[src/rtl/led_pkg.sv]
// led_pkg: shared types for the LED strip sequencer.
// Holds the FSM states, the colour word and the brightness helper.
package led_pkg;

  localparam int DEFAULT_RESET_CYCLES = 3000;

  typedef enum logic [2:0] {
    IDLE,
    FETCH,
    WAIT_DATA,
    LOAD,
    SEND,
    LATCH
  } seq_state_t;

  typedef struct packed {
    logic [7:0] g;
    logic [7:0] r;
    logic [7:0] b;
  } rgb_t;

  // c * (bright + 1) >> 8; bright = 255 passes c through unchanged
  function automatic logic [7:0] scale_ch(
    input logic [7:0] c,
    input logic [7:0] bright
  );
    logic [15:0] prod;
    prod = 16'(c) * (16'(bright) + 16'd1);
    return 8'(prod >> 8);
  endfunction

endpackage

[src/rtl/pixel_scale.sv]
// pixel_scale: combinational brightness scaling of one colour word.
// Channels are scaled independently; their order is preserved.
module pixel_scale
  import led_pkg::*;
(
  input  rgb_t       pix_in,
  input  logic [7:0] bright,
  output rgb_t       pix_out
);

  // three independent multiply-shift channels
  always_comb begin
    pix_out.g = scale_ch(pix_in.g, bright);
    pix_out.r = scale_ch(pix_in.r, bright);
    pix_out.b = scale_ch(pix_in.b, bright);
  end

endmodule

[src/rtl/led_strip_sequencer.sv]
// led_strip_sequencer: walks the pixel RAM, scales each colour and
// feeds led_driver, then holds the line idle for the strip latch.
module led_strip_sequencer
  import led_pkg::*;
#(
  parameter int NUM_LEDS     = 8,
  parameter int RESET_CYCLES = DEFAULT_RESET_CYCLES,
  parameter int DONE_TIMEOUT = 4096,
  localparam int ADDR_W = (NUM_LEDS > 1) ? $clog2(NUM_LEDS) : 1
) (
  input  logic              clk,
  input  logic              rst_n,
  input  logic              start,
  input  logic [7:0]        bright,
  output logic              pix_rd,
  output logic [ADDR_W-1:0] pix_addr,
  input  logic [23:0]       pix_data,
  output logic [23:0]       drv_rgb,
  output logic              drv_load,
  input  logic              drv_done,
  output logic              busy,
  output logic              frame_done,
  output logic              err
);

  localparam int LC_W = $clog2(RESET_CYCLES + 1);
  localparam int TC_W = $clog2(DONE_TIMEOUT + 1);

  localparam logic [ADDR_W-1:0] LAST_IDX =
    ADDR_W'(NUM_LEDS - 1);
  localparam logic [LC_W-1:0] LC_END =
    LC_W'(RESET_CYCLES - 1);
  localparam logic [TC_W-1:0] TC_END =
    TC_W'(DONE_TIMEOUT - 1);

  seq_state_t        state_q, state_d;
  logic [ADDR_W-1:0] idx_q, idx_d;
  logic              pend_q, pend_d;
  logic [LC_W-1:0]   lcnt_q, lcnt_d;
  logic [TC_W-1:0]   tcnt_q, tcnt_d;
  logic              err_q, err_d;
  rgb_t              rgb_q, rgb_d;
  logic              rd_q, rd_d;
  logic              load_q, load_d;
  logic              busy_q, busy_d;
  logic              fdone_q, fdone_d;
  rgb_t              scaled;

  pixel_scale u_scale (
    .pix_in  (rgb_t'(pix_data)),
    .bright  (bright),
    .pix_out (scaled)
  );

  // next-state logic; outputs are derived from the next state
  // so that every output leaves the flops glitch-free
  always_comb begin
    state_d = state_q;
    idx_d   = idx_q;
    pend_d  = pend_q;
    lcnt_d  = lcnt_q;
    tcnt_d  = tcnt_q;
    err_d   = err_q;
    rgb_d   = rgb_q;

    if (start && state_q != IDLE) pend_d = 1'b1;

    unique case (state_q)
      IDLE: begin
        if (start) begin
          state_d = FETCH;
          idx_d   = '0;
          err_d   = 1'b0;
          pend_d  = 1'b0;
        end
      end
      FETCH: state_d = WAIT_DATA;
      WAIT_DATA: begin
        rgb_d   = scaled;
        state_d = LOAD;
      end
      LOAD: begin
        tcnt_d  = '0;
        state_d = SEND;
      end
      SEND: begin
        if (drv_done) begin
          if (idx_q == LAST_IDX) begin
            state_d = LATCH;
            lcnt_d  = '0;
          end else begin
            idx_d   = idx_q + ADDR_W'(1);
            state_d = FETCH;
          end
        end else if (tcnt_q == TC_END) begin
          err_d   = 1'b1;
          state_d = LATCH;
          lcnt_d  = '0;
        end else begin
          tcnt_d = tcnt_q + TC_W'(1);
        end
      end
      LATCH: begin
        if (lcnt_q == LC_END) begin
          if (pend_q || start) begin
            pend_d  = 1'b0;
            idx_d   = '0;
            state_d = FETCH;
          end else begin
            state_d = IDLE;
          end
        end else begin
          lcnt_d = lcnt_q + LC_W'(1);
        end
      end
      default: state_d = IDLE;
    endcase

    rd_d    = (state_d == FETCH);
    load_d  = (state_d == LOAD);
    busy_d  = (state_d != IDLE);
    fdone_d = (state_d == LATCH) && (lcnt_d == LC_END);
  end

  // state and registered outputs
  always_ff @(posedge clk or negedge rst_n) begin
    if (!rst_n) begin
      state_q <= IDLE;
      idx_q   <= '0;
      pend_q  <= 1'b0;
      lcnt_q  <= '0;
      tcnt_q  <= '0;
      err_q   <= 1'b0;
      rgb_q   <= '0;
      rd_q    <= 1'b0;
      load_q  <= 1'b0;
      busy_q  <= 1'b0;
      fdone_q <= 1'b0;
    end else begin
      state_q <= state_d;
      idx_q   <= idx_d;
      pend_q  <= pend_d;
      lcnt_q  <= lcnt_d;
      tcnt_q  <= tcnt_d;
      err_q   <= err_d;
      rgb_q   <= rgb_d;
      rd_q    <= rd_d;
      load_q  <= load_d;
      busy_q  <= busy_d;
      fdone_q <= fdone_d;
    end
  end

  assign pix_rd     = rd_q;
  assign pix_addr   = idx_q;
  assign drv_rgb    = rgb_q;
  assign drv_load   = load_q;
  assign busy       = busy_q;
  assign frame_done = fdone_q;
  assign err        = err_q;

endmodule
[config.mk]
export PLATFORM = asap7
export DESIGN_NAME = led_strip_sequencer
export DESIGN_NICKNAME = d
export VERILOG_FILES = /design/src/rtl/led_pkg.sv /design/src/rtl/pixel_scale.sv /design/src/rtl/led_strip_sequencer.sv
export SDC_FILE = /design/constraint.sdc
export NUM_CORES = 1
export LEC_CHECK = 0
export BUFFER_PORTS_ARGS = -buffer_cell BUFx2_ASAP7_75t_R
export CORE_MARGIN = 1.5
export CORE_UTILIZATION = 50
export CORNER = WC
export DETAILED_ROUTE_END_ITERATION = 7
export PLACE_DENSITY = 0.74
export SLEW_MARGIN = 20
export SYNTH_ARGS = -nofsm -noshare
export SYNTH_HDL_FRONTEND = slang
export SYNTH_SLANG_ARGS = --single-unit
[constraint.sdc]
# times in ps, capacitances in fF
create_clock -name clk -period 1410 [get_ports clk]
set_input_delay 70.5 -clock clk [delete_from_list [all_inputs] [get_ports clk]]
set_output_delay 70.5 -clock clk [all_outputs]
set_load 5 [all_outputs]
==> impl_metrics.env, run 1 <==
export IMPL_outcome="finished, final reports clean"
export IMPL_fin_crit_ps=1231
export IMPL_clk_path_buf_depth=2
export IMPL_p_per_area_nw_per_um2=2706
export IMPL_hp_class="input pin to register"
export IMPL_cts_tree="done"
export IMPL_drcViolationCount=0
export IMPL_critPathKind="input pin to register"
export IMPL_worstMarginPinSlew_ps=248.5
export IMPL_critical_path_arrival_ps=1283
export IMPL_firstDrtPassIters=5
export IMPL_clock_latency_ps=90
export IMPL_cts_resized=0
export IMPL_overflow=0
export IMPL_io_pins=68
export IMPL_internal_power_uw=234.3
export IMPL_grt_usage=0.08069
export IMPL_p_comb_frac=0.765
export IMPL_finalHoldViolCount=0
export IMPL_cts_htree_levels=3
export IMPL_synth_seq_area_share=0.1572
export IMPL_preCtsSetupSlack_ps=89.88
export IMPL_setup_tns_ps=0
export IMPL_vias_per_cell=7.076
export IMPL_layout_nets=1480
export IMPL_clock_sinks=61
export IMPL_drtAntennaViolNets=0
export IMPL_fmax_mhz=812.6
export IMPL_finish_utilization=0.5313
export IMPL_synth_top_cell_area_share=0.1572
export IMPL_setup_ws_ps=179.4
export IMPL_syn_inst=1284
export IMPL_relSlewSlack=0.2233
export IMPL_die_w_um=20.15
export IMPL_switchingPower_uw=182.7
export IMPL_yosys_cell_count_top_type="INVx1"
export IMPL_clk_pin_slew_ps=32
export IMPL_crit_chain="BUFx2 -> AND3x1 -> NAND2x1 -> XNOR2x2 -> AND2x2 -> FAx1 -> INVx1 -> FAx1 -> INVx1 -> FAx1 -> INVx1 -> FAx1 -> OA211x2 -> OR2x2 -> OR4x1 -> AO21x1 -> AND4x1 -> OR4x1 -> AOI22x1"
export IMPL_area_growth_pct=5.164
export IMPL_crit_top_cell="FAx1"
export IMPL_p_sw_frac=0.4366
export IMPL_grt_pass1_wl_mm=4.547
export IMPL_cts_root_buf="BUFx4"
export IMPL_synthTopCellsByCount="201 x INVx1, 165 x AND2x2, 94 x AO21x1, 94 x FAx1"
export IMPL_die_area_um2=406.1
export IMPL_ir_drop_mv=1.061
export IMPL_async_flop_share=1.000
export IMPL_worstSetupStartpointType="input pin"
export IMPL_critPathRequiredTime_ps=1462
export IMPL_setup_viol=0
export IMPL_numCtsBuffers=9
export IMPL_antennaDiodeCount=0
export IMPL_holdWs_ps=20.74
export IMPL_io_buffers=67
export IMPL_pwr_share_seq=0.164
export IMPL_synth_top_area_cell="DFFASRHQNx1"
export IMPL_cp_max_fo=24
export IMPL_dr_total_vias=10479
export IMPL_die_y_um=20.15
export IMPL_worst_path_max_delay_cell="FAx1"
export IMPL_rows=63
export IMPL_ys_ff_latch=61
export IMPL_min_period_over_period=0.8728
export IMPL_clock_power_share=0.071
export IMPL_start_util=0.5052
export IMPL_maxCapViolCount=0
export IMPL_synth_area_top_cells="DFFASRHQNx1 16%, FAx1 13%, AND2x2 9.8%"
export IMPL_coreArea_um2=291.2
export IMPL_synth_cell_types=42
export IMPL_slowest_delay_ps=199
export IMPL_skew_ps=6.122
export IMPL_synth_main_ff_cell="DFFASRHQNx1"
export IMPL_p_leak_uw=1.530
export IMPL_drive_gt1_frac=0.3875
export IMPL_grt_pass1_vias=9726
export IMPL_wl_per_cell_um=1.796
export IMPL_rsz0062_at_grt="false"
export IMPL_netlist_area_um2=147.1
export IMPL_end_kind="register"
export IMPL_drt_wl_total_mm=2.660
export IMPL_place_gp_congestion=0.5463
export IMPL_ys_warn_count=1
export IMPL_drt_iter0_drc=210
export IMPL_grt_max_degree=36
export IMPL_maxSlewViolCount=0
export IMPL_dpl_hpwl_mm=2.120
export IMPL_avgSynthCellArea_um2=0.1146
power by group through the flow:
stage	Clock, µW	Sequential (µW)	Combinational (µW)
floorplan	0	65.9	293
global placement	0	69.3	318
detailed placement	0	69.5	321
CTS	30.1	68.6	321
global route	31.5	69.7	338
finish	29.9	68.6	320
registers in the layout (all words and copies together) (netlist names), 3 cells and up:
| name | count |
|---|---|
| tcnt_q | 13 |
| state_q | 3 |
| drv_rgb | 24 |
| pix_addr | 3 |
| lcnt_q | 12 |
area by class of cell:
class / instances / area, µm²
Fill cell: 1585 / 136.5
Sequential cell: 61 / 23.12
Clock inverter: 5 / 0.3937
Tie cell: 61 / 2.668
Multi-Input combinational cell: 934 / 108.8
Inverter: 201 / 8.792
Tap cell: 126 / 3.674
Timing Repair Buffer: 82 / 5.992
Clock buffer: 11 / 1.298
path summary, 6_finish.rpt:
path | start | to | slack, ps | cells past startpoint
max | bright[1] | drv_rgb[15] | 179 | 19
min | start | pend_q | 21 | 2
max reg2reg | tcnt_q[0] | frame_done | 600 | 12
min reg2reg | drv_rgb[23] | drv_rgb[23] | 84 | 1
max in group asynchronous | rst_n | drv_rgb[7] | 1213 | 3
min in group asynchronous | rst_n | lcnt_q[1] | 23 | 2
layout by cell type (no fill, tap or decap), types with 12 or more instances in the layout:
cell,instances
XNOR2x2,76
OR4x1,12
FAx1,94
XOR2x2,23
OA21x2,58
OAI21x1,27
BUFx2,81
AND2x2,165
AO32x1,15
OR2x2,39
AO21x1,94
DFFASRHQNx1,61
NAND2x1,84
AND4x1,15
AOI21x1,13
MAJx2,27
INVx1,201
OR3x1,50
TIEHIx1,61
OA211x2,19
AND3x1,34
NOR2x1,28
worst max-delay path, delay by kind of cell:
kind | cells | cell delay, ps
buffers and inverters | 4 | 139
adders and majority gates | 4 | 428
xor gates and xnor gates | 1 | 107
and+or+nand+nor | 7 | 371
AOI/OAI and AO/OA | 3 | 158
metal layers:
layer / wire length [µm] / up-vias / global-route usage
M6: 0 / 0 / 0
M7: 0 / - / 0
M1: - / 4019 / -
M2: 1012 / 5856 / 0.2027
M5: 42 / 0 / 0.01235
M3: 1318 / 571 / 0.1618
M4: 287 / 33 / 0.01482
logic make-up (layout without fill, tap and decap cells):
| family | count (synthesis) | after routing | synth area share |
|---|---|---|---|
| AND/OR/NAND/NOR | 441 | 441 | 0.2704 |
| buffers and inverters | 288 | 299 | 0.1032 |
| AO/OA/AOI/OAI | 273 | 273 | 0.2065 |
| adder cells (fa/ha/maj) | 121 | 121 | 0.1545 |
| XOR/XNOR | 99 | 99 | 0.1079 |
| flip-flops | 61 | 61 | 0.1572 |
| other | 1 | 61 | 0.0002974 |
through the flow:
| stage | instances | cell area [µm²] | power [µW] |
|---|---|---|---|
| floorplan | 1344 | 149.7 | 358.8 |
| global placement | 1462 | 152.8 | 387.0 |
| detailed placement | 1462 | 152.8 | 390.2 |
| CTS | 1479 | 154.5 | 420.1 |
| global route | 1481 | 154.7 | 438.8 |
| finish | 1481 | 154.7 | 418.6 |
repair_timing:
item                                    CTS  global route
endpoints found under the hold margin     1             0
hold buffers                              1             0
setup buffers                             0             0
endpoints found under the setup margin    0             0
Power figures use the tool's default switching activity.
==> inputs of run 2 (changes only) <==
--- a/config.mk
+++ b/config.mk
@@ -7,10 +7,9 @@
 export LEC_CHECK = 0
 export BUFFER_PORTS_ARGS = -buffer_cell BUFx2_ASAP7_75t_R
 export CORE_MARGIN = 1.5
-export CORE_UTILIZATION = 50
+export CORE_UTILIZATION = 31
 export CORNER = WC
 export DETAILED_ROUTE_END_ITERATION = 7
-export PLACE_DENSITY = 0.74
 export SLEW_MARGIN = 20
 export SYNTH_ARGS = -nofsm -noshare
 export SYNTH_HDL_FRONTEND = slang
==> run 2 against run 1 <==
Combinational power up 1%. Core utilization down 20 points. Power up 3.0%. Register-to-register slack worse by 6 ps. Cell count up 2.6%. Via count up 0.94%. Sequential share of layout area down 0.19 points. Wire length up 11%. First-iteration DRC count up 21%. Sequential power about the same. Maximum frequency up 0.89%. Non-clock buffer count up 4.
==> impl_metrics.env, run 2 (synthesis results as in run 1) <==
export IMPL_p_sw_frac=0.4339
export IMPL_numCtsBuffers=9
export IMPL_critPathKind="input pin to register"
export IMPL_clk_pin_slew_ps=25
export IMPL_critical_path_arrival_ps=1264
export IMPL_fin_crit_ps=1220
export IMPL_p_leak_uw=1.550
export IMPL_layout_nets=1484
export IMPL_antennaDiodeCount=0
export IMPL_die_y_um=24.78
export IMPL_slowest_delay_ps=114
export IMPL_cts_root_buf="BUFx8"
export IMPL_largest_reg_flops=24
export IMPL_critPathRequiredTime_ps=1455
export IMPL_cts_htree_levels=3
export IMPL_cp_max_fo=30
export IMPL_area_growth_pct=6.492
export IMPL_crit_top_cell="INVx1"
export IMPL_drtAntennaViolNets=0
export IMPL_wl_per_cell_um=1.947
export IMPL_path_buf_inv=7
export IMPL_internal_power_uw=242.4
export IMPL_worstMarginPinSlew_ps=219.1
export IMPL_worst_path_max_delay_cell="FAx1"
export IMPL_r2r_setup_slack_ps=595
export IMPL_overflow=0
export IMPL_p_comb_frac=0.752
export IMPL_multiInputGateArea_um2=108.8
export IMPL_relSlewSlack=0.3153
export IMPL_drt_iter0_drc=254
export IMPL_path_depth=22
export IMPL_drive_gt1_frac=0.3893
export IMPL_nFillCells=2278
export IMPL_grt_usage=0.05837
export IMPL_post_cts_repair_setup_buffers=0
export IMPL_wl_m2_mm=1.238
export IMPL_firstDrtPassIters=4
export IMPL_design_area_um2=156.6
export IMPL_place_gp_congestion=0.5380
export IMPL_cts_tree="done"
export IMPL_wl_m4_um=245
export IMPL_maxSlewViolCount=0
export IMPL_end_kind="register"
export IMPL_dpl_hpwl_mm=2.354
export IMPL_ir_drop_mv=1.567
export IMPL_ctsHoldBuffers=0
export IMPL_die_w_um=24.78
export IMPL_rsz0062_at_grt="false"
export IMPL_grt_max_degree=37
export IMPL_grt_pass1_wl_mm=4.827
export IMPL_maxCapViolCount=0
export IMPL_worstSetupStartpointType="input pin"
export IMPL_final_cell_mix="201 x INVx1, 165 x AND2x2, 94 x AO21x1, 94 x FAx1, 84 x NAND2x1"
export IMPL_vias_per_cell=6.964
export IMPL_crit_chain="BUFx2 -> BUFx3 -> INVx1 -> BUFx2 -> AO21x1 -> OR2x2 -> OA211x2 -> INVx1 -> FAx1 -> INVx1 -> FAx1 -> INVx1 -> FAx1 -> OA222x2 -> OA31x2 -> AO21x1 -> OA21x2 -> OR4x1 -> OA211x2 -> NAND2x1 -> OA211x2 -> OA31x2"
export IMPL_fmax_mhz=819.8
export IMPL_start_util=0.3129
export IMPL_setup_tns_ps=0
export IMPL_seq_area_um2=23.12
export IMPL_die_area_um2=614.2
export IMPL_pwr_share_seq=0.159
export IMPL_clock_latency_ps=76
export IMPL_dr_total_vias=10578
export IMPL_wl_m3_mm=1.427
export IMPL_outcome="finished, final reports clean"
export IMPL_clk_path_buf_depth=2
export IMPL_dpl_cell_area_um2=154.2
export IMPL_clock_power_share=0.089
export IMPL_min_period_over_period=0.8651
export IMPL_drcViolationCount=0
export IMPL_rr_worst_depth=12
export IMPL_io_pins=68
export IMPL_io_buffers=67
export IMPL_finalHoldViolCount=0
export IMPL_layout_commonest_cell="INVx1"
export IMPL_hp_class="input pin to asynchronous set/reset pin"
export IMPL_grt_pass1_vias=9680
export IMPL_p_per_area_nw_per_um2=2751
export IMPL_skew_ps=4.597
export IMPL_clock_sinks=61
export IMPL_coreArea_um2=470.1
export IMPL_rows=80
export IMPL_switchingPower_uw=187.0
export IMPL_setup_viol=0
export IMPL_cts_resized=0
export IMPL_cp_top_family="compound AO/OA/AOI/OAI gates"
export IMPL_topRoutingLayerUsed="M5"
export IMPL_drt_wl_total_mm=2.957
==> run 2: worst reg2reg max path: stages (launching register included) <==
cell and delay (ps):
DFFASRHQNx1 122, OR4x1 92, OR5x1 98, OR3x1 63, OR2x2 51, OR4x1 68, AND3x2 40, NOR2x2 43
OA21x2 52, AND4x1 43, INVx1 14, OR5x1 78, NOR3x1 19
==> run 2: metrics by stage <==
step                cells  total power [µW]  utilization  setup slack [ps]  hold WS [ps]
finish               1519             430.9       0.3333             190.2         18.69
detailed placement   1501             394.6       0.3280             93.10         83.85
global placement     1499             391.3       0.3277             105.7         83.49
CTS                  1517             433.5       0.3329             175.2         21.82
global route         1519             452.9       0.3333             147.5         20.24
floorplan            1344             358.8            -             101.7         42.25
==> run 2: final timing paths <==
path / start / endpoint
min in group clk: start / pend_q
min: rst_n / drv_load
max: bright[0] / drv_rgb[7]
max in group asynchronous: rst_n / drv_rgb[5]
max reg2reg: tcnt_q[2] / frame_done
min reg2reg: drv_rgb[15] / drv_rgb[15]
==> run 2: power by group through the flow <==
stage	registers (µW)	clock network [µW]	logic (µW)
3_5_place_dp	69.4	0	325
2_1_floorplan	65.9	0	293
3_3_place_gp	69.3	0	322
5_1_grt	69.9	40.5	343
6_report	68.6	38.3	324
4_1_cts	68.7	39.0	326
==> run 2: layout make-up <==
class	count	share of cell area
clock buffers	10	0.01136
clock inverters	6	0.003537
inverters	201	0.05612
multi-input cells	934	0.6942
flip-flops and latches	61	0.1476
well taps	160	0.02978
tie cells	61	0.01703
repair buffers	86	0.04030
==> run 2: layer usage <==
metal  global-route usage  vias up
M5               0.008918        0
M4                0.01226       34
M2                 0.1488     6027
M1                      -     4026
M3                 0.1137      491
M6                      0        0
M7                      0        -
